**src/rtl/fwd_pkg.sv**
```systemverilog
// Shared types for the operand-bypass / scoreboard block.
package fwd_pkg;

  localparam int DEF_XLEN  = 64;
  localparam int DEF_NREG  = 32;
  localparam int REG_IDX_W = $clog2(DEF_NREG);

  typedef logic [REG_IDX_W-1:0] reg_idx_t;

  // One pipeline stage's view of its register-writing result.
  typedef struct packed {
    logic                valid;
    logic                ready;
    reg_idx_t            rd;
    logic [DEF_XLEN-1:0] data;
  } byp_entry_t;

endpackage

```
**src/rtl/fwd_sel.sv**
```systemverilog
// Resolves one source operand from bypass stages, the long-op completion
// port or the register file, and reports whether that source must wait.
module fwd_sel #(
  parameter int XLEN = 64,
  parameter int IDXW = 5,
  parameter int NBYP = 3
) (
  input  logic [IDXW-1:0]            rs,
  input  logic                       use_src,
  input  logic [NBYP-1:0]            byp_valid,
  input  logic [NBYP-1:0]            byp_ready,
  input  logic [NBYP-1:0][IDXW-1:0]  byp_rd,
  input  logic [NBYP-1:0][XLEN-1:0]  byp_data,
  input  logic                       lo_done,
  input  logic [IDXW-1:0]            lo_rd,
  input  logic [XLEN-1:0]            lo_data,
  input  logic [XLEN-1:0]            rf_data,
  input  logic                       sb_pending,
  output logic [XLEN-1:0]            data,
  output logic                       hazard
);

  logic            rs_nz;
  logic            hit;
  logic            hit_ready;
  logic [XLEN-1:0] hit_data;
  logic            lo_hit;

  assign rs_nz  = (rs != '0);
  assign lo_hit = lo_done && (lo_rd == rs) && rs_nz;

  // Find the youngest matching bypass stage; older matches are shadowed.
  always_comb begin
    // NOTE: every variable gets a default before the loop so no latch is inferred.
    hit       = 1'b0;
    hit_ready = 1'b0;
    hit_data  = '0;
    for (int i = 0; i < NBYP; i++) begin
      if (!hit && rs_nz && byp_valid[i] && (byp_rd[i] == rs)) begin
        hit       = 1'b1;
        hit_ready = byp_ready[i];
        hit_data  = byp_data[i];
      end
    end
  end

  // Priority mux for the operand value and the source hazard.
  always_comb begin
    data   = rf_data;
    hazard = 1'b0;
    if (!rs_nz) begin
      data = '0;
    end else if (hit) begin
      data   = hit_data;
      hazard = use_src && !hit_ready;
    end else if (lo_hit) begin
      data = lo_data;
    end else begin
      hazard = use_src && sb_pending;
    end
  end

endmodule

```
**src/rtl/fwd_scoreboard.sv**
```systemverilog
// Operand bypass with long-latency scoreboard, stall generation and a
// saturating stall-cycle counter.
module fwd_scoreboard
  import fwd_pkg::*;
#(
  parameter int XLEN = DEF_XLEN,
  parameter int NREG = DEF_NREG,
  parameter int NBYP = 3,
  parameter int CNTW = 32
) (
  input  logic                         clk,
  input  logic                         rst,
  input  logic                         id_valid,
  input  logic [$clog2(NREG)-1:0]      id_rs1,
  input  logic [$clog2(NREG)-1:0]      id_rs2,
  input  logic [$clog2(NREG)-1:0]      id_rd,
  input  logic                         id_long,
  input  logic                         with_imm,
  input  logic [XLEN-1:0]              imm,
  input  logic [XLEN-1:0]              rf_data1,
  input  logic [XLEN-1:0]              rf_data2,
  input  logic [NBYP-1:0]              byp_valid,
  input  logic [NBYP-1:0]              byp_ready,
  input  logic [NBYP*$clog2(NREG)-1:0] byp_rd,
  input  logic [NBYP*XLEN-1:0]         byp_data,
  input  logic                         lo_done,
  input  logic [$clog2(NREG)-1:0]      lo_rd,
  input  logic [XLEN-1:0]              lo_data,
  input  logic                         flush,
  output logic [XLEN-1:0]              out1,
  output logic [XLEN-1:0]              out2,
  output logic                         stall,
  output logic [NREG-1:0]              sb_busy,
  output logic [CNTW-1:0]              stall_cnt
);

  localparam int IDXW = $clog2(NREG);

  logic [NBYP-1:0][IDXW-1:0] byp_rd_a;
  logic [NBYP-1:0][XLEN-1:0] byp_data_a;
  logic [NREG-1:0]           sb_busy_d, sb_busy_q;
  logic [CNTW-1:0]           stall_cnt_d, stall_cnt_q;
  logic [XLEN-1:0]           sel2_data;
  logic                      haz1, haz2, hazard_waw, lo_hits_rd;

  assign byp_rd_a   = byp_rd;
  assign byp_data_a = byp_data;

  fwd_sel #(.XLEN(XLEN), .IDXW(IDXW), .NBYP(NBYP)) u_sel1 (
    .rs         (id_rs1),
    .use_src    (1'b1),
    .byp_valid  (byp_valid),
    .byp_ready  (byp_ready),
    .byp_rd     (byp_rd_a),
    .byp_data   (byp_data_a),
    .lo_done    (lo_done),
    .lo_rd      (lo_rd),
    .lo_data    (lo_data),
    .rf_data    (rf_data1),
    .sb_pending (sb_busy_q[id_rs1]),
    .data       (out1),
    .hazard     (haz1)
  );

  fwd_sel #(.XLEN(XLEN), .IDXW(IDXW), .NBYP(NBYP)) u_sel2 (
    .rs         (id_rs2),
    .use_src    (!with_imm),
    .byp_valid  (byp_valid),
    .byp_ready  (byp_ready),
    .byp_rd     (byp_rd_a),
    .byp_data   (byp_data_a),
    .lo_done    (lo_done),
    .lo_rd      (lo_rd),
    .lo_data    (lo_data),
    .rf_data    (rf_data2),
    .sb_pending (sb_busy_q[id_rs2]),
    .data       (sel2_data),
    .hazard     (haz2)
  );

  assign out2 = with_imm ? imm : sel2_data;

  // A long op completing into the same register this cycle resolves the WAW.
  assign lo_hits_rd = lo_done && (lo_rd == id_rd);
  assign hazard_waw = id_long && (id_rd != '0) && sb_busy_q[id_rd] && !lo_hits_rd;
  assign stall      = id_valid && !flush && (haz1 || haz2 || hazard_waw);

  // Scoreboard next state: completion clears first, issue sets last so it wins.
  always_comb begin
    sb_busy_d = sb_busy_q;
    if (lo_done) begin
      sb_busy_d[lo_rd] = 1'b0;
    end
    if (id_valid && id_long && !stall && !flush && (id_rd != '0)) begin
      sb_busy_d[id_rd] = 1'b1;
    end
    sb_busy_d[0] = 1'b0;
  end

  // Saturating stall-cycle counter.
  always_comb begin
    stall_cnt_d = stall_cnt_q;
    if (stall && (stall_cnt_q != '1)) begin
      stall_cnt_d = stall_cnt_q + 1'b1;
    end
  end

  // State registers with synchronous reset.
  always_ff @(posedge clk) begin
    // NOTE: sequential state uses non-blocking assignments so all flops update together.
    if (rst) begin
      sb_busy_q   <= '0;
      stall_cnt_q <= '0;
    end else begin
      sb_busy_q   <= sb_busy_d;
      stall_cnt_q <= stall_cnt_d;
    end
  end

  assign sb_busy   = sb_busy_q;
  assign stall_cnt = stall_cnt_q;

endmodule

```
**config.mk**
```make
export PLATFORM = asap7
export DESIGN_NAME = fwd_scoreboard
export DESIGN_NICKNAME = d
export VERILOG_FILES = /design/src/rtl/fwd_pkg.sv /design/src/rtl/fwd_sel.sv /design/src/rtl/fwd_scoreboard.sv
export SDC_FILE = /design/constraint.sdc
export NUM_CORES = 1
export LEC_CHECK = 0
export ABC_CLOCK_PERIOD_IN_PS = 720
export BUFFER_PORTS_ARGS = -buffer_cell BUFx4_ASAP7_75t_R
export CAP_MARGIN = 0
export CORE_AREA = 1 1 22.5 22.7
export CORNER = WC
export CTS_CLUSTER_SIZE = 40
export DETAILED_ROUTE_END_ITERATION = 7
export DIE_AREA = 0 0 23.5 23.7
export PLACE_DENSITY = 0.69
export SLEW_MARGIN = 20
export SYNTH_ARGS = -nofsm -noshare
export SYNTH_HDL_FRONTEND = slang
export SYNTH_SLANG_ARGS = --single-unit
```
**constraint.sdc**
```tcl
# times in ps, capacitances in fF
create_clock -name clk -period 720 [get_ports clk]
set_input_delay 108 -clock clk [delete_from_list [all_inputs] [get_ports clk]]
set_output_delay 108 -clock clk [all_outputs]
set_load 1 [all_outputs]
```
**asap7_excerpts/config.mk**
```make
# From asap7/config.mk (excerpt)
# The design's config.mk overrides what is set with ?=.
export DONT_USE_CELLS          = *x1p*_ASAP7* *xp*_ASAP7*
export DONT_USE_CELLS          += SDF* ICG*
export MIN_ROUTING_LAYER       ?= M2
export MIN_CLK_ROUTING_LAYER   ?= M4
export MAX_ROUTING_LAYER       ?= M7
```
**asap7_excerpts/tech.lef**
```lef
# From asap7/lef/asap7_tech_1x_201209.lef (excerpt)
LAYER M2
  TYPE ROUTING ;
  DIRECTION HORIZONTAL ;
  WIDTH 0.018 ;
  PITCH 0.045 0.036 ;
END M2
LAYER M3
  TYPE ROUTING ;
  DIRECTION VERTICAL ;
  PITCH 0.036 ;
  WIDTH 0.018 ;
END M3
LAYER M4
  TYPE ROUTING ;
  DIRECTION HORIZONTAL ;
  PITCH 0.048 ;
  WIDTH 0.024 ;
END M4
LAYER M5
  TYPE ROUTING ;
  DIRECTION VERTICAL ;
  PITCH 0.048 ;
  WIDTH 0.024 ;
END M5
LAYER M6
  TYPE ROUTING ;
  DIRECTION HORIZONTAL ;
  PITCH 0.064 ;
  WIDTH 0.032 ;
END M6
LAYER M7
  TYPE ROUTING ;
  DIRECTION VERTICAL ;
  PITCH 0.064 ;
  WIDTH 0.032 ;
  TYPE ROUTING ;
  DIRECTION VERTICAL ;
END M7
# From asap7/lef/asap7sc7p5t_28_R_1x_220121a.lef (excerpt)
SITE asap7sc7p5t
  CLASS CORE ;
  SIZE 0.054 BY 0.270 ;
END asap7sc7p5t
```
**asap7_excerpts/setRC.tcl**
```tcl
# From asap7/setRC.tcl (excerpt)
# Resistance in kohm and capacitance in fF, per um of wire. Final timing uses extracted values instead.
set_layer_rc -layer M2 -resistance 4.62311E-02 -capacitance 1.84542E-01
set_layer_rc -layer M3 -resistance 3.63251E-02 -capacitance 1.53955E-01
set_layer_rc -layer M4 -resistance 2.03083E-02 -capacitance 1.89434E-01
set_layer_rc -layer M5 -resistance 1.93005E-02 -capacitance 1.71593E-01
set_layer_rc -layer M6 -resistance 1.18619E-02 -capacitance 1.76146E-01
set_layer_rc -layer M7 -resistance 1.25311E-02 -capacitance 1.47030E-01
set_wire_rc -signal -resistance 3.23151E-02 -capacitance 1.73323E-01
set_wire_rc -clock -resistance 5.13971E-02 -capacitance 1.44549E-01
```
**asap7_excerpts/cells.lib**
```liberty
/* An excerpt, not the whole library; the values are those that the flow read. It holds, for a
   selection of cell families, the type with the most instances after synthesis of run 1. It also
   covers part of the worst setup path after synthesis of run 1. Some of that path's arcs have their
   delay table, in full. Units and nominal conditions, the same in each file, are given once. Other
   cells, attributes and tables are omitted. */
/* asap7/lib/NLDM/asap7sc7p5t_AO_RVT_SS_nldm_211120.lib.gz */
library (asap7sc7p5t_AO_RVT_SS_nldm_211120) {
  delay_model : table_lookup;
  capacitive_load_unit (1,ff);
  leakage_power_unit : "1pW";
  time_unit : "1ps";
  voltage_unit : "1V";
  input_threshold_pct_fall : 50;
  input_threshold_pct_rise : 50;
  nom_temperature : 100;
  nom_voltage : 0.63;
  output_threshold_pct_fall : 50;
  output_threshold_pct_rise : 50;
  slew_lower_threshold_pct_fall : 10;
  slew_lower_threshold_pct_rise : 10;
  slew_upper_threshold_pct_fall : 90;
  slew_upper_threshold_pct_rise : 90;
  operating_conditions (PVT_0P63V_100C) {
    process : 1;
    temperature : 100;
    voltage : 0.63;
  }
  cell (AO21x1_ASAP7_75t_R) {
    area : 0.08748;
    leakage_power () {
      value : 1595.57;
    }
    pin (Y) {
      direction : output;
      function : "(A1 * A2) + (B)";
    }
    pin (A1) {
      direction : input;
      capacitance : 0.514506;
    }
    pin (A2) {
      direction : input;
      capacitance : 0.528252;
    }
    pin (B) {
      direction : input;
      capacitance : 0.529141;
    }
  }
}
/* asap7/lib/NLDM/asap7sc7p5t_INVBUF_RVT_SS_nldm_220122.lib.gz */
library (asap7sc7p5t_INVBUF_RVT_SS_nldm_211120) {
  lu_table_template (delay_template_7x7_x1) {
    variable_1 : input_net_transition;
    variable_2 : total_output_net_capacitance;
  }
  cell (BUFx2_ASAP7_75t_R) {
    area : 0.0729;
    leakage_power () {
      value : 1885.9;
    }
    pin (Y) {
      direction : output;
      function : "A";
      timing () {
        related_pin : "A";
        timing_sense : positive_unate;
        timing_type : combinational;
        cell_fall (delay_template_7x7_x1) {
          index_1 ("5, 10, 20, 40, 80, 160, 320");
          index_2 ("1.44, 2.88, 5.76, 11.52, 23.04, 46.08, 92.16");
          values ( \
            "27.6902, 32.3373, 40.2369, 54.6986, 82.7959, 138.678, 250.223", \
            "29.3422, 33.9744, 41.8852, 56.3616, 84.4575, 140.361, 251.908", \
            "32.9584, 37.607, 45.5072, 60.0092, 88.1342, 144.035, 255.588", \
            "39.9892, 44.6455, 52.5143, 66.8659, 94.9252, 150.788, 262.339", \
            "51.0861, 56.051, 64.2226, 78.8034, 106.827, 162.144, 273.686", \
            "65.5947, 71.0918, 79.6918, 94.6481, 122.853, 178.479, 288.892", \
            "84.2326, 90.3932, 99.7744, 115.247, 143.56, 199.475, 310.949" \
          );
        }
      }
    }
    pin (A) {
      direction : input;
      capacitance : 0.5065;
    }
  }
}
/* asap7/lib/NLDM/asap7sc7p5t_OA_RVT_SS_nldm_211120.lib.gz */
library (asap7sc7p5t_OA_RVT_SS_nldm_211120) {
  cell (OA21x2_ASAP7_75t_R) {
    area : 0.10206;
    leakage_power () {
      value : 2495.68;
    }
    pin (Y) {
      direction : output;
      function : "(A1 * B) + (A2 * B)";
    }
    pin (A1) {
      direction : input;
      capacitance : 0.513005;
    }
    pin (A2) {
      direction : input;
      capacitance : 0.542924;
    }
    pin (B) {
      direction : input;
      capacitance : 0.531608;
    }
  }
}
/* asap7/lib/NLDM/asap7sc7p5t_SIMPLE_RVT_SS_nldm_211120.lib.gz */
library (asap7sc7p5t_SIMPLE_RVT_SS_nldm_211120) {
  lu_table_template (delay_template_7x7_x1) {
    variable_1 : input_net_transition;
    variable_2 : total_output_net_capacitance;
  }
  cell (AND2x2_ASAP7_75t_R) {
    area : 0.08748;
    pin (Y) {
      direction : output;
      function : "(A * B)";
      timing () {
        related_pin : "B";
        timing_sense : positive_unate;
        timing_type : combinational;
        cell_rise (delay_template_7x7_x1) {
          index_1 ("5, 10, 20, 40, 80, 160, 320");
          index_2 ("1.44, 2.88, 5.76, 11.52, 23.04, 46.08, 92.16");
          values ( \
            "27.9971, 33.6814, 43.6938, 62.556, 99.6417, 173.513, 321.044", \
            "29.6422, 35.3243, 45.3045, 64.2141, 101.282, 175.126, 322.664", \
            "32.8624, 38.5289, 48.544, 67.4141, 104.511, 178.392, 325.949", \
            "39.1545, 44.7979, 54.791, 73.6516, 110.788, 184.788, 332.309", \
            "48.3686, 54.1786, 64.3634, 83.3068, 120.4, 194.307, 341.884", \
            "61.0362, 67.081, 77.093, 96.362, 133.583, 207.427, 354.98", \
            "77.367, 84.0879, 94.6544, 113.627, 150.68, 225.064, 372.528" \
          );
        }
      }
    }
    pin (A) {
      direction : input;
      capacitance : 0.447496;
    }
    pin (B) {
      direction : input;
      capacitance : 0.490388;
    }
  }
  cell (AND3x1_ASAP7_75t_R) {
    area : 0.08748;
    leakage_power () {
      value : 1507.8;
    }
    pin (Y) {
      direction : output;
      function : "(A * B * C)";
    }
    pin (A) {
      direction : input;
      capacitance : 0.548668;
    }
    pin (B) {
      direction : input;
      capacitance : 0.511133;
    }
    pin (C) {
      direction : input;
      capacitance : 0.510343;
    }
  }
}
```
Use of the excerpt's cells after synthesis of run 1.
Cells by type: AO21x1 (count 325, area 28.431 sq um); BUFx2 (count 174, area 12.685 sq um); AND3x1 (count 163, area 14.259 sq um); OA21x2 (count 150, area 15.309 sq um); AND2x2 (count 92, area 8.048 sq um); other types (35) (count 701, area 90.017 sq um); total (count 1605, area 168.749 sq um).

Slew, load and delay along the worst setup path after synthesis of run 1. No wires, ideal clock.

Path type: input-to-output. Arrival at the input port: 108.0 ps.

Arcs: BUFx2 (pins A -> Y, edges fall -> fall, slew at the input 0.0 ps, load capacitance 6.52 fF, cell delay 40.5 ps, output arrival 148.5 ps); OR5x1 (pins C -> Y, edges fall -> fall, slew at the input 39.2 ps, load capacitance 2.55 fF, cell delay 89.1 ps, output arrival 237.5 ps); AND3x1 (pins B -> Y, edges fall -> fall, slew at the input 45.5 ps, load capacitance 1.92 fF, cell delay 40.7 ps, output arrival 278.2 ps); AND2x2 (pins B -> Y, edges fall -> fall, slew at the input 24.4 ps, load capacitance 0.52 fF, cell delay 32.3 ps, output arrival 310.6 ps); OR4x1 (pins D -> Y, edges fall -> fall, slew at the input 11.2 ps, load capacitance 0.45 fF, cell delay 55.7 ps, output arrival 366.3 ps); AO221x1 (pins C -> Y, edges fall -> fall, slew at the input 19.7 ps, load capacitance 0.53 fF, cell delay 46.4 ps, output arrival 412.7 ps); AO21x1 (pins A2 -> Y, edges fall -> fall, slew at the input 17.3 ps, load capacitance 2.34 fF, cell delay 41.4 ps, output arrival 454.1 ps); NAND2x1 (pins B -> Y, edges fall -> rise, slew at the input 30.6 ps, load capacitance 2.03 fF, cell delay 30.0 ps, output arrival 484.1 ps); BUFx2 (pins A -> Y, edges rise -> rise, slew at the input 50.8 ps, load capacitance 5.59 fF, cell delay 53.9 ps, output arrival 538.1 ps); BUFx2 (pins A -> Y, edges rise -> rise, slew at the input 45.7 ps, load capacitance 7.60 fF, cell delay 59.1 ps, output arrival 597.2 ps); AND2x2 (pins B -> Y, edges rise -> rise, slew at the input 59.4 ps, load capacitance 1.00 fF, cell delay 41.9 ps, output arrival 639.1 ps).

Data arrival time: 639.1 ps. Required time: 612.0 ps. Setup slack: -27.1 ps.

==> results of run 1 <==
## where the power goes
group	internal (mW)	leakage [nW]	switching, mW
combinational	0.159	3340	0.0972
sequential	0.0828	158	0.000247
clock	0.109	102	0.0390
total	0.351	3600	0.136
## placed cells by master (no fill, tap or decap), types with 4 or more instances in the layout
cell                    n
BUFx16f_ASAP7_75t_R     9
AND2x2_ASAP7_75t_R     90
AOI211x1_ASAP7_75t_R    7
NOR2x1_ASAP7_75t_R     23
NAND2x2_ASAP7_75t_R     4
OR5x1_ASAP7_75t_R      10
NAND3x1_ASAP7_75t_R     4
XOR2x2_ASAP7_75t_R      5
OR3x1_ASAP7_75t_R      25
INVx1_ASAP7_75t_R      94
BUFx3_ASAP7_75t_R      11
DFFHQNx1_ASAP7_75t_R   63
BUFx10_ASAP7_75t_R     10
BUFx4_ASAP7_75t_R     667
AND4x1_ASAP7_75t_R      8
XNOR2x2_ASAP7_75t_R    32
OA211x2_ASAP7_75t_R    41
BUFx4f_ASAP7_75t_R     29
OAI21x1_ASAP7_75t_R     5
AO221x1_ASAP7_75t_R   133
AO21x1_ASAP7_75t_R    324
OR4x1_ASAP7_75t_R      42
OA21x2_ASAP7_75t_R    150
AND3x1_ASAP7_75t_R    159
BUFx6f_ASAP7_75t_R     33
BUFx12f_ASAP7_75t_R    14
OR2x2_ASAP7_75t_R      10
BUFx2_ASAP7_75t_R      63
NAND2x1_ASAP7_75t_R    48
AOI21x1_ASAP7_75t_R    40
AO22x1_ASAP7_75t_R     62
## critical path, stage by stage
cell and delay [ps]:
BUFx4_ASAP7_75t_R 39, BUFx6f_ASAP7_75t_R 29, XNOR2x2_ASAP7_75t_R 41, AND4x2_ASAP7_75t_R 71, NAND2x2_ASAP7_75t_R 30, BUFx6f_ASAP7_75t_R 44
AO21x1_ASAP7_75t_R 41, AO221x1_ASAP7_75t_R 52, OA21x2_ASAP7_75t_R 32, AO21x1_ASAP7_75t_R 33, AO22x1_ASAP7_75t_R 41, BUFx4_ASAP7_75t_R 43
## stage by stage
| step | cell area, um^2 | setup WS, ps | power (mW) | hold WS [ps] |
|---|---|---|---|---|
| after floorplan | 168.8 | -3.156 | 0.2188 | 80.60 |
| after global placement | 241.6 | -30.78 | 0.3341 | 83.73 |
| after detailed placement | 241.6 | -31.97 | 0.3351 | 85.36 |
| after CTS | 248.2 | -2.772 | 0.4836 | 86.70 |
| after global routing | 252.5 | -9.429 | 0.5012 | 91.50 |
| final | 252.5 | -6.406 | 0.4908 | 86.95 |
## state kept, by name, summed over array words and instances (netlist names)
register,count
stall_cnt,32
sb_busy,31
## worst paths after layout
check	cells after the start	to	slack (ps)	startpoint
min reg2reg	1	stall_cnt[28]	87	stall_cnt[28]
max reg2reg	10	sb_busy[21]	64	sb_busy[27]
max	12	out2[16]	-6	id_rs2[3]
min	1	stall_cnt[28]	87	stall_cnt[28]
## area by class of cell
| class | instances | area (um^2) |
|---|---|---|
| well taps | 160 | 4.666 |
| inverters | 97 | 4.287 |
| repair buffers | 825 | 87.33 |
| multi-input cells | 1259 | 133.1 |
| fillers | 2564 | 210.6 |
| clock buffers | 16 | 4.695 |
| flip-flops and latches | 63 | 18.37 |
| tie cells | 1 | 0.04374 |
## cell families (layout without fill, tap and decap cells)
kind of cell | Yosys count | count (layout) | share of synthesized area [%]
compound gates | 781 | 781 | 50.76
buf+inv | 282 | 938 | 10.84
simple gates | 440 | 440 | 23.86
other cells | 1 | 1 | 0.02592
xor+xnor | 38 | 38 | 3.620
flops | 63 | 63 | 10.89
## routing by layer
layer	global-route usage [%]	routed length (um)	vias up
M7	0	0	-
M5	8.270	728	4
M2	35.04	2674	10700
M4	12.58	1704	500
M3	31.96	3693	2254
M6	0	0	0
M1	-	-	7351
## repair_timing
action,4_1_cts,5_1_grt
setup endpoints to repair,117,124
resized for setup,42,81
pin swaps,2,37
gates cloned,4,3
setup buffers,2,3
==> results.sh, run 1 <==
export IMPL_design_portCount=689
export IMPL_dp_cells=2390
export IMPL_detail_route_iter0_violations=506
export IMPL_utilization_pct=54.52
export IMPL_timing_final_setup_violations=6
export IMPL_synthesis_nets=2101
export IMPL_critical_path_endpoint_type="primary output"
export IMPL_synth_largest_type_area_fraction_pct=16.85
export IMPL_initial_core_utilization_pct=36.44
export IMPL_fp_row_count=80
export IMPL_yosys_area_top_type="AO21x1_ASAP7_75t_R"
export IMPL_post_synth_instance_area_um2=168.7
export IMPL_clock_root_buffer="BUFx8_ASAP7_75t_R"
export IMPL_final_setup_tns_ps=-19.42
export IMPL_postSynthRegisterBits=63
export IMPL_tritoncts="done"
export IMPL_grt_first_pass_wirelength_um=11970
export IMPL_yosys_top_cells_count="325 x AO21x1_ASAP7_75t_R, 174 x BUFx2_ASAP7_75t_R, 163 x AND3x1_ASAP7_75t_R"
export IMPL_clkLatencyLatePin_ps=87
export IMPL_synthesis_yosys_warnings=1
export IMPL_timing_final_max_slew_violations=0
export IMPL_worst_pin_slew_ps=258.8
export IMPL_drc_errors=0
export IMPL_drv_cap=0
export IMPL_slew_limit_headroom_pct=19.13
export IMPL_crit_path_max_fanout=23
export IMPL_wire_per_inst_um=3.635
export IMPL_path_class="in -> out"
export IMPL_grt_ovfl_total=0
export IMPL_core_area_um2=463.1
export IMPL_post_synth_main_area_contributors="AO21x1_ASAP7_75t_R 17%, AO221x1_ASAP7_75t_R 11%, DFFHQNx1_ASAP7_75t_R 11%, OA21x2_ASAP7_75t_R 9.1%, AND3x1_ASAP7_75t_R 8.4%"
export IMPL_diodes=0
export IMPL_routabilityCongestion=0.6533
export IMPL_synth_async_reset_ratio_pct=0
export IMPL_clock_pin_slew_reported_for_the_worst_setup_and_hold_paths_after_clock_tree_synthesis_ps=16
export IMPL_numCtsBuffers=9
export IMPL_critPathArrivalTime_ps=618
export IMPL_stdcell_count=2421
export IMPL_grt_start_max_net_pins=65
export IMPL_post_synth_cell_area_avg_um2=0.1051
export IMPL_grt_total_usage_pct=17.72
export IMPL_finalWorstSetupSlack_ps=-6.406
export IMPL_pwrdens_nw_per_um2=1944
export IMPL_ratio_of_routed_vias_to_standard_cells=8.594
export IMPL_hold_viol_final=0
export IMPL_maximum_frequency_from_static_timing_analysis_mhz=1377
export IMPL_min_delay_path_class="reg -> reg"
export IMPL_postCtsHoldBufs=0
export IMPL_num_vias=20810
export IMPL_ir_worst_vdd_v=0.001218
export IMPL_layout_min_cycle_time_ps=726.4
export IMPL_synth_main_ff_cell="DFFHQNx1_ASAP7_75t_R"
export IMPL_placement_io_buffers=687
export IMPL_required_ps=612
export IMPL_leakage_nw=3603
export IMPL_violations="setup timing"
export IMPL_final_setup_skew_ps=6.204
export IMPL_die_x_um=23.50
export IMPL_pre_repair_dr_iteration_count=4
export IMPL_grt_pass1_vias=18420
export IMPL_dp_final_hpwl_um=7059
export IMPL_postSynthCellCount=1605
export IMPL_synth_cell_types=40
export IMPL_cts_htree_levels=3
export IMPL_grt_setup_unrepaired="true"
export IMPL_cts_num_sinks=63
export IMPL_finalNetCount=2752
export IMPL_start_kind="input pin"
export IMPL_max_clock_path_buffers=2
export IMPL_timing_final_crit_share_pct=100.9
export IMPL_layout_area_overhead_vs_synth_pct=49.62
export IMPL_dieArea_um2=557.0
export IMPL_final_layout_size_suffix_gt1_share_pct=53.07
export IMPL_routed_wirelength_um=8801
export IMPL_die_h_um=23.70
export IMPL_synth_sequential_area_ratio_pct=10.89
export IMPL_yosys_cell_count_top_type="AO21x1_ASAP7_75t_R"
export IMPL_ant_nets=0
export IMPL_status="finished, violations left"
Power figures use the tool's default switching activity.
==> inputs of run 2 (changes only) <==
--- a/config.mk
+++ b/config.mk
@@ -7,2 +7,3 @@
 export LEC_CHECK = 0
+export ABC_AREA = 1
 export ABC_CLOCK_PERIOD_IN_PS = 720
@@ -10,3 +11,4 @@
 export CAP_MARGIN = 0
-export CORE_AREA = 1 1 22.5 22.7
+export CORE_ASPECT_RATIO = 1.75
+export CORE_UTILIZATION = 46
 export CORNER = WC
@@ -14,4 +16,3 @@
 export DETAILED_ROUTE_END_ITERATION = 7
-export DIE_AREA = 0 0 23.5 23.7
-export PLACE_DENSITY = 0.69
+export PLACE_DENSITY = 0.81
 export SLEW_MARGIN = 20
==> constraint.sdc (replaced) <==
# times in ps, capacitances in fF
create_clock -name clk -period 720 [get_ports clk]
set_input_delay 144 -clock clk [delete_from_list [all_inputs] [get_ports clk]]
set_output_delay 144 -clock clk [all_outputs]
set_load 1 [all_outputs]
==> results.sh, run 2 <==
export IMPL_status="finished, violations left"
export IMPL_violations="setup timing"
export IMPL_detail_route_iter0_violations=483
export IMPL_final_setup_skew_ps=6.903
export IMPL_layout_area_overhead_vs_synth_pct=52.71
export IMPL_setup_reg_to_reg_worst_slack_ps=116
export IMPL_maximum_frequency_from_static_timing_analysis_mhz=1358
export IMPL_layout_min_cycle_time_ps=736.1
export IMPL_initial_core_utilization_pct=46.60
export IMPL_clkLatencyLatePin_ps=88
export IMPL_clock_root_buffer="BUFx8_ASAP7_75t_R"
export IMPL_finalWorstSetupSlack_ps=-16.13
export IMPL_post_synth_instance_area_um2=191.7
export IMPL_crit_path_max_fanout=7
export IMPL_wire_per_inst_um=3.536
export IMPL_drc_errors=0
export IMPL_fillerInstances=2058
export IMPL_cts_num_sinks=63
export IMPL_min_delay_path_class="reg -> reg"
export IMPL_ratio_of_routed_vias_to_standard_cells=8.253
export IMPL_layout_common_cells="583 x BUFx4_ASAP7_75t_R, 177 x INVx1_ASAP7_75t_R, 172 x NAND2x1_ASAP7_75t_R"
export IMPL_synthesis_yosys_warnings=1
export IMPL_worst_pin_slew_ps=246.1
export IMPL_pwrdens_nw_per_um2=1653
export IMPL_synth_sequential_area_ratio_pct=9.584
export IMPL_post_synth_main_area_contributors="AOI21x1_ASAP7_75t_R 9.7%, DFFHQNx1_ASAP7_75t_R 9.6%, NAND2x1_ASAP7_75t_R 8.1%, NAND3x1_ASAP7_75t_R 6.2%, AOI211x1_ASAP7_75t_R 6.0%"
export IMPL_cts_htree_levels=3
export IMPL_final_seq_area_um2=18.37
export IMPL_dieArea_um2=505.6
export IMPL_synthesis_nets=2266
export IMPL_routed_wirelength_um=9700
export IMPL_numCtsBuffers=9
export IMPL_timing_critical_path_buf_inv=4
export IMPL_post_synth_cell_area_avg_um2=0.1083
export IMPL_max_clock_path_buffers=2
export IMPL_routabilityCongestion=0.6688
export IMPL_tritoncts="done"
export IMPL_diodes=0
export IMPL_pre_repair_dr_iteration_count=5
export IMPL_critical_path_top_delay_family="simple AND/OR/NAND/NOR gates"
export IMPL_clock_pin_slew_reported_for_the_worst_setup_and_hold_paths_after_clock_tree_synthesis_ps=16
export IMPL_core_area_um2=411.4
export IMPL_drv_cap=0
export IMPL_grt_ovfl_total=0
export IMPL_grt_total_usage_pct=21.82
export IMPL_ir_worst_vdd_v=0.001237
export IMPL_slew_limit_headroom_pct=23.08
export IMPL_synth_main_ff_cell="DFFHQNx1_ASAP7_75t_R"
export IMPL_num_vias=22640
export IMPL_grt_start_max_net_pins=57
export IMPL_area_taken_by_multi_input_logic_gates_um2=153.7
export IMPL_path_class="in -> out"
export IMPL_yosys_area_top_type="AOI21x1_ASAP7_75t_R"
export IMPL_grt_first_pass_wirelength_um=13180
export IMPL_die_x_um=17.43
export IMPL_number_of_flip_flops_under_the_largest_register_name=32
export IMPL_route_layer_m2_wl_um=2528
export IMPL_cp_cell_sequence="BUFx12f > NOR2x2 > NAND2x1 > NOR2x1 > NOR2x1 > NAND2x1 > NAND2x2 > NOR2x2 > BUFx6f > BUFx6f > OA211x2 > AOI211x1 > OAI22x1 > BUFx4f"
export IMPL_ant_nets=0
export IMPL_yosys_top_cells_count="191 x INVx1_ASAP7_75t_R, 178 x NAND2x1_ASAP7_75t_R, 160 x AOI21x1_ASAP7_75t_R"
export IMPL_postSynthCellCount=1770
export IMPL_finalNetCount=3036
export IMPL_synth_largest_type_area_fraction_pct=9.736
export IMPL_slowest_stage="OA211x2_ASAP7_75t_R"
export IMPL_leakage_nw=4286
export IMPL_dp_final_hpwl_um=7639
export IMPL_wl_m4_um=2000
export IMPL_critPathArrivalTime_ps=592
export IMPL_synth_async_reset_ratio_pct=0
export IMPL_postSynthRegisterBits=63
export IMPL_hold_viol_final=0
export IMPL_yosys_cell_count_top_type="INVx1_ASAP7_75t_R"
export IMPL_start_kind="input pin"
export IMPL_timing_final_setup_violations=69
export IMPL_critical_path_endpoint_type="primary output"
export IMPL_final_setup_tns_ps=-425.1
export IMPL_timing_final_max_slew_violations=0
export IMPL_final_layout_size_suffix_gt1_share_pct=49.43
export IMPL_grt_pass1_vias=20630
export IMPL_placement_io_buffers=687
export IMPL_design_portCount=689
export IMPL_required_ps=576
export IMPL_synth_cell_types=29
export IMPL_hold_worst_slack_ps=104.9
export IMPL_fp_row_count=99
export IMPL_grt_setup_unrepaired="true"
export IMPL_layout_cells_most_common="BUFx4_ASAP7_75t_R"
export IMPL_biggest_cell_delay_along_the_critical_path_ps=55
export IMPL_die_h_um=29.00
export IMPL_timing_final_crit_share_pct=102.2
export IMPL_m3_layer_wire_length_in_the_routed_design_um=4315
## run 2: cell count changes in the layout (fill, tap and decap cells not counted), moves of 61 or more
cell | before | now
INVx1_ASAP7_75t_R | 94 | 177
OAI22x1_ASAP7_75t_R | 3 | 66
NAND3x1_ASAP7_75t_R | 4 | 74
AO21x1_ASAP7_75t_R | 324 | 122
AO221x1_ASAP7_75t_R | 133 | 0
NAND2x1_ASAP7_75t_R | 48 | 172
BUFx6f_ASAP7_75t_R | 33 | 101
NOR2x1_ASAP7_75t_R | 23 | 84
AO32x1_ASAP7_75t_R | 1 | 69
BUFx4_ASAP7_75t_R | 667 | 583
AND3x1_ASAP7_75t_R | 159 | 41
AOI21x1_ASAP7_75t_R | 40 | 160
OA21x2_ASAP7_75t_R | 150 | 76
## run 2: tightest hold or removal path, delay by kind of cell (launching register included)
family        cells  cell delay [ps]
flops             1               78
simple gates      3               45
## run 2: per-layer routing
metal,share of wire [%],global-route usage [%],vias up
M1,-,-,7861
M2,26,39.80,11550
M3,44,42.19,2628
M4,21,14.45,558
M5,8.4,10.63,31
M6,0.19,0.1240,8
M7,0.29,0.6691,-
## run 2: logic make-up (layout without fill, tap and decap cells)
family / after synthesis / count (layout) / share of synthesized area [%]
AOI/OAI and AO/OA: 759 / 759 / 47.53
xor gates and xnor gates: 51 / 51 / 4.267
buffers and inverters: 364 / 1138 / 11.10
DFF: 63 / 63 / 9.584
other: 1 / 1 / 0.02282
and+or+nand+nor: 532 / 533 / 27.50
## run 2: timing repair
item / in CTS / in global routing
pin swaps: 45 / 85
setup buffers: 28 / 17
endpoints found under the hold margin: 0 / 0
cloned: 24 / 8
gates resized for setup: 242 / 129
endpoints found under the setup margin: 129 / 125
hold buffers: 0 / 0
## run 2: stage by stage
step	total power, mW	setup slack, ps	instance area [um^2]	std cells	util, %
2_1_floorplan	0.2124	-1.972	192.2	1770	-
3_3_place_gp	0.3358	-37.15	271.5	2659	65.99
3_5_place_dp	0.3374	-47.34	271.5	2659	65.99
4_1_cts	0.4734	-19.99	287.9	2726	69.98
5_1_grt	0.4936	-26.50	292.7	2743	71.16
6_report	0.4839	-16.13	292.7	2743	71.16
## run 2: final timing paths
check | endpoint | start | cells past startpoint
worst max register to register | stall_cnt[27] | stall_cnt[12] | 10
worst max-delay path | out2[55] | id_rs2[0] | 14
worst min register to register | stall_cnt[27] | stall_cnt[27] | 3
worst min-delay path | stall_cnt[27] | stall_cnt[27] | 3
## run 2: final cells by class
cell class / count / share of cell area [%]
multi-input cells: 1343 / 52.51
repair buffers: 926 / 34.80
flip-flops and latches: 63 / 6.276
inverters: 195 / 3.088
well taps: 198 / 1.972
clock buffers: 11 / 1.156
clock inverters: 5 / 0.1494
repair inverters: 1 / 0.03487
tie cells: 1 / 0.01494
## run 2: power breakdown
group          switching, mW  internal, mW
sequential          0.000478        0.0830
combinational          0.123         0.150
clock                 0.0418        0.0811
==> inputs of run 3 (changes only) <==
Settings changed: CORE_MARGIN set to 1, CORE_UTILIZATION 46 to 49, SYNTH_HIERARCHICAL set to 1, SYNTH_MINIMUM_KEEP_SIZE set to 0.
==> results.sh, run 3 <==
export IMPL_status="finished, violations left"
export IMPL_violations="setup timing"
export IMPL_worst_pin_slew_ps=232.9
export IMPL_biggest_cell_delay_along_the_critical_path_ps=59
export IMPL_ir_worst_vdd_v=0.001306
export IMPL_critPathArrivalTime_ps=587
export IMPL_maximum_frequency_from_static_timing_analysis_mhz=1368
export IMPL_clock_pin_slew_reported_for_the_worst_setup_and_hold_paths_after_clock_tree_synthesis_ps=17
export IMPL_clock_root_buffer="BUFx8_ASAP7_75t_R"
export IMPL_cts_num_sinks=63
export IMPL_final_setup_skew_ps=6.834
export IMPL_final_setup_tns_ps=-98.28
export IMPL_timing_final_max_slew_violations=0
export IMPL_min_delay_path_class="reg -> reg"
export IMPL_post_synth_main_area_contributors="OAI21x1_ASAP7_75t_R 22%, NAND2x1_ASAP7_75t_R 11%, AOI21x1_ASAP7_75t_R 9.0%, INVx1_ASAP7_75t_R 8.4%, NOR2x1_ASAP7_75t_R 8.2%"
export IMPL_endpoint="out2[37]"
export IMPL_post_synth_xor_area_fraction_pct=3.201
export IMPL_ratio_of_routed_vias_to_standard_cells=7.529
export IMPL_num_vias=27390
export IMPL_crit_path_max_fanout=8
export IMPL_dieArea_um2=631.5
export IMPL_start_kind="input pin"
export IMPL_numCtsBuffers=9
export IMPL_m3_layer_wire_length_in_the_routed_design_um=5359
export IMPL_synth_simple_area_share_pct=37.04
export IMPL_finalInstanceArea_um2=367.2
export IMPL_post_dp_cell_area_um2=344.5
export IMPL_clkLatencyLatePin_ps=88
export IMPL_cp_num_cells=14
export IMPL_fp_row_count=112
export IMPL_post_synth_cell_area_avg_um2=0.09925
export IMPL_route_layer_m2_wl_um=3035
export IMPL_post_synth_instance_area_um2=260.5
export IMPL_synth_comb_area_leader="compound AO/OA/AOI/OAI gates"
export IMPL_timing_final_setup_violations=29
export IMPL_initial_core_utilization_pct=49.55
export IMPL_postSynthRegisterBits=63
export IMPL_finalNetCount=3906
export IMPL_setup_worst_path_start="id_rs2[0]"
export IMPL_routabilityCongestion=0.7089
export IMPL_wl_m4_um=1776
export IMPL_grt_first_pass_wirelength_um=15560
export IMPL_timing_final_crit_share_pct=101.5
export IMPL_tritoncts="done"
export IMPL_pwrdens_nw_per_um2=1456
export IMPL_worst_r2r_endpoint="sb_busy[31]"
export IMPL_timing_reg2reg_worst_path_depth=17
export IMPL_layout_cells_most_common="BUFx4_ASAP7_75t_R"
export IMPL_r2r_start="sb_busy[11]"
export IMPL_synth_sequential_area_ratio_pct=7.051
export IMPL_max_clock_path_buffers=2
export IMPL_layout_min_cycle_time_ps=730.9
export IMPL_layout_area_overhead_vs_synth_pct=40.95
export IMPL_placement_io_buffers=687
export IMPL_timing_critical_path_buf_inv=5
export IMPL_finalWorstSetupSlack_ps=-10.87
export IMPL_grt_total_usage_pct=20.29
export IMPL_final_layout_size_suffix_gt1_share_pct=36.23
export IMPL_detail_route_iter0_violations=368
export IMPL_utilization_pct=69.84
export IMPL_synthesis_yosys_warnings=34
export IMPL_dp_cells=3573
export IMPL_pre_repair_dr_iteration_count=4
export IMPL_core_area_um2=525.8
export IMPL_worst_min_path_start="sb_busy[1]"
export IMPL_adder_cell_share_of_the_synthesized_area_pct=0
export IMPL_diodes=0
export IMPL_design_portCount=689
export IMPL_stdcell_count=3638
export IMPL_drv_cap=0
export IMPL_layout_common_cells="584 x BUFx4_ASAP7_75t_R, 487 x OAI21x1_ASAP7_75t_R, 479 x INVx1_ASAP7_75t_R"
export IMPL_path_class="in -> out"
export IMPL_number_of_flip_flops_under_the_largest_register_name=32
export IMPL_synth_async_reset_ratio_pct=0
export IMPL_grt_pass1_vias=25410
export IMPL_cp_cell_sequence="BUFx12f > XNOR2x2 > NAND2x2 > NOR2x2 > NAND2x2 > BUFx3 > NAND2x2 > BUFx12f > BUFx12f > OAI21x1 > NOR2x1 > AOI21x1 > AO21x1 > BUFx4f"
export IMPL_die_x_um=19.43
export IMPL_yosys_cell_count_top_type="INVx1_ASAP7_75t_R"
export IMPL_slowest_stage="XNOR2x2_ASAP7_75t_R"
export IMPL_fillerInstances=2573
export IMPL_critical_path_top_delay_family="buffers and inverters"
export IMPL_critical_path_endpoint_type="primary output"
export IMPL_slew_limit_headroom_pct=27.23
export IMPL_hold_viol_final=0
export IMPL_cts_htree_levels=3
export IMPL_yosys_area_top_type="OAI21x1_ASAP7_75t_R"
export IMPL_drc_errors=0
export IMPL_detailedPlace_worstSlack_ps=-57.39
export IMPL_routed_wirelength_um=11030
export IMPL_yosys_top_cells_count="500 x INVx1_ASAP7_75t_R, 487 x OAI21x1_ASAP7_75t_R, 333 x NAND2x1_ASAP7_75t_R"
export IMPL_hold_worst_slack_ps=107.5
export IMPL_required_ps=576
export IMPL_total_power_uw=534.8
export IMPL_synth_largest_type_area_fraction_pct=21.80
export IMPL_die_h_um=32.50
export IMPL_synthesis_nets=3121
export IMPL_grt_setup_unrepaired="true"
export IMPL_setup_reg_to_reg_worst_slack_ps=52
export IMPL_leakage_nw=5379
export IMPL_ant_nets=0
export IMPL_grt_ovfl_total=0
export IMPL_postSynthCellCount=2625
export IMPL_synth_main_ff_cell="DFFHQNx1_ASAP7_75t_R"
export IMPL_wire_per_inst_um=3.031
export IMPL_dp_final_hpwl_um=9082
export IMPL_compound_cell_area_share_of_the_yosys_netlist_pct=37.51
export IMPL_grt_start_max_net_pins=65
export IMPL_synth_cell_types=36
[run 3: changes by cell type after synthesis, sizes merged, moves of 40 or more]
cell,before,now
AO22,59,0
AO32,69,5
AOI21,160,200
AOI211,66,0
INV,195,514
NAND2,179,340
NOR2,97,247
NOR3,7,109
OA211,64,0
OAI21,56,487
OAI22,66,2
OR3,67,5
[run 3: cells by family (layout without fill, tap and decap cells)]
family | Yosys count | count (layout)
AND/OR/NAND/NOR | 932 | 932
AO/OA/AOI/OAI | 875 | 875
buffers and inverters | 701 | 1490
flip-flops | 63 | 63
XOR/XNOR | 52 | 52
other | 2 | 2
[run 3: what timing repair did]
item / in CTS / in global routing
gates cloned: 17 / 1
setup buffers: 17 / 13
hold endpoints to repair: 0 / 0
pin swaps: 115 / 146
hold buffers: 0 / 0
resized for setup: 258 / 110
endpoints found under the setup margin: 129 / 117
[run 3: layout make-up]
type,count,area [um^2],area share [%]
Timing Repair Buffer,961,110.2,30.01
Sequential cell,63,18.37,5.003
Multi-Input combinational cell,1859,204.7,55.74
Inverter,514,23.50,6.400
Clock buffer,12,3.587,0.9767
Tie cell,2,0.08748,0.02382
Tap cell,224,6.532,1.779
Clock inverter,3,0.2479,0.06750
[run 3: layer usage]
metal,vias up,part of all wire [%],track usage (%)
M1,9888,-,-
M2,14310,28,36.47
M3,2633,49,42.44
M4,546,16,10.43
M5,8,7.6,9.557
M6,8,0.0091,0.01967
M7,-,0.18,0.2787
[run 3: power breakdown]
group	switching, mW	total (mW)	internal (mW)	leakage (nW)
Combinational	0.159	0.326	0.162	5140
Clock	0.0411	0.126	0.0844	82.2
Sequential	0.000381	0.0833	0.0827	158
[run 3: worst reg2reg max path, delay by kind of cell (launching register included)]
family	cells	stage delay, ps
compound gates	7	195
simple gates	6	195
buf+inv	4	148
flops	1	97
[run 3: how the worst min path moves through the flow]
| stage | endpoint | slack (ps) | cells after the start |
|---|---|---|---|
| after floorplan | sb_busy[1] | 101 | 2 |
| after global placement | sb_busy[1] | 104 | 2 |
| after detailed placement | sb_busy[1] | 106 | 2 |
| after CTS | sb_busy[1] | 107 | 2 |
| after global routing | sb_busy[1] | 110 | 2 |
| final | sb_busy[1] | 108 | 2 |
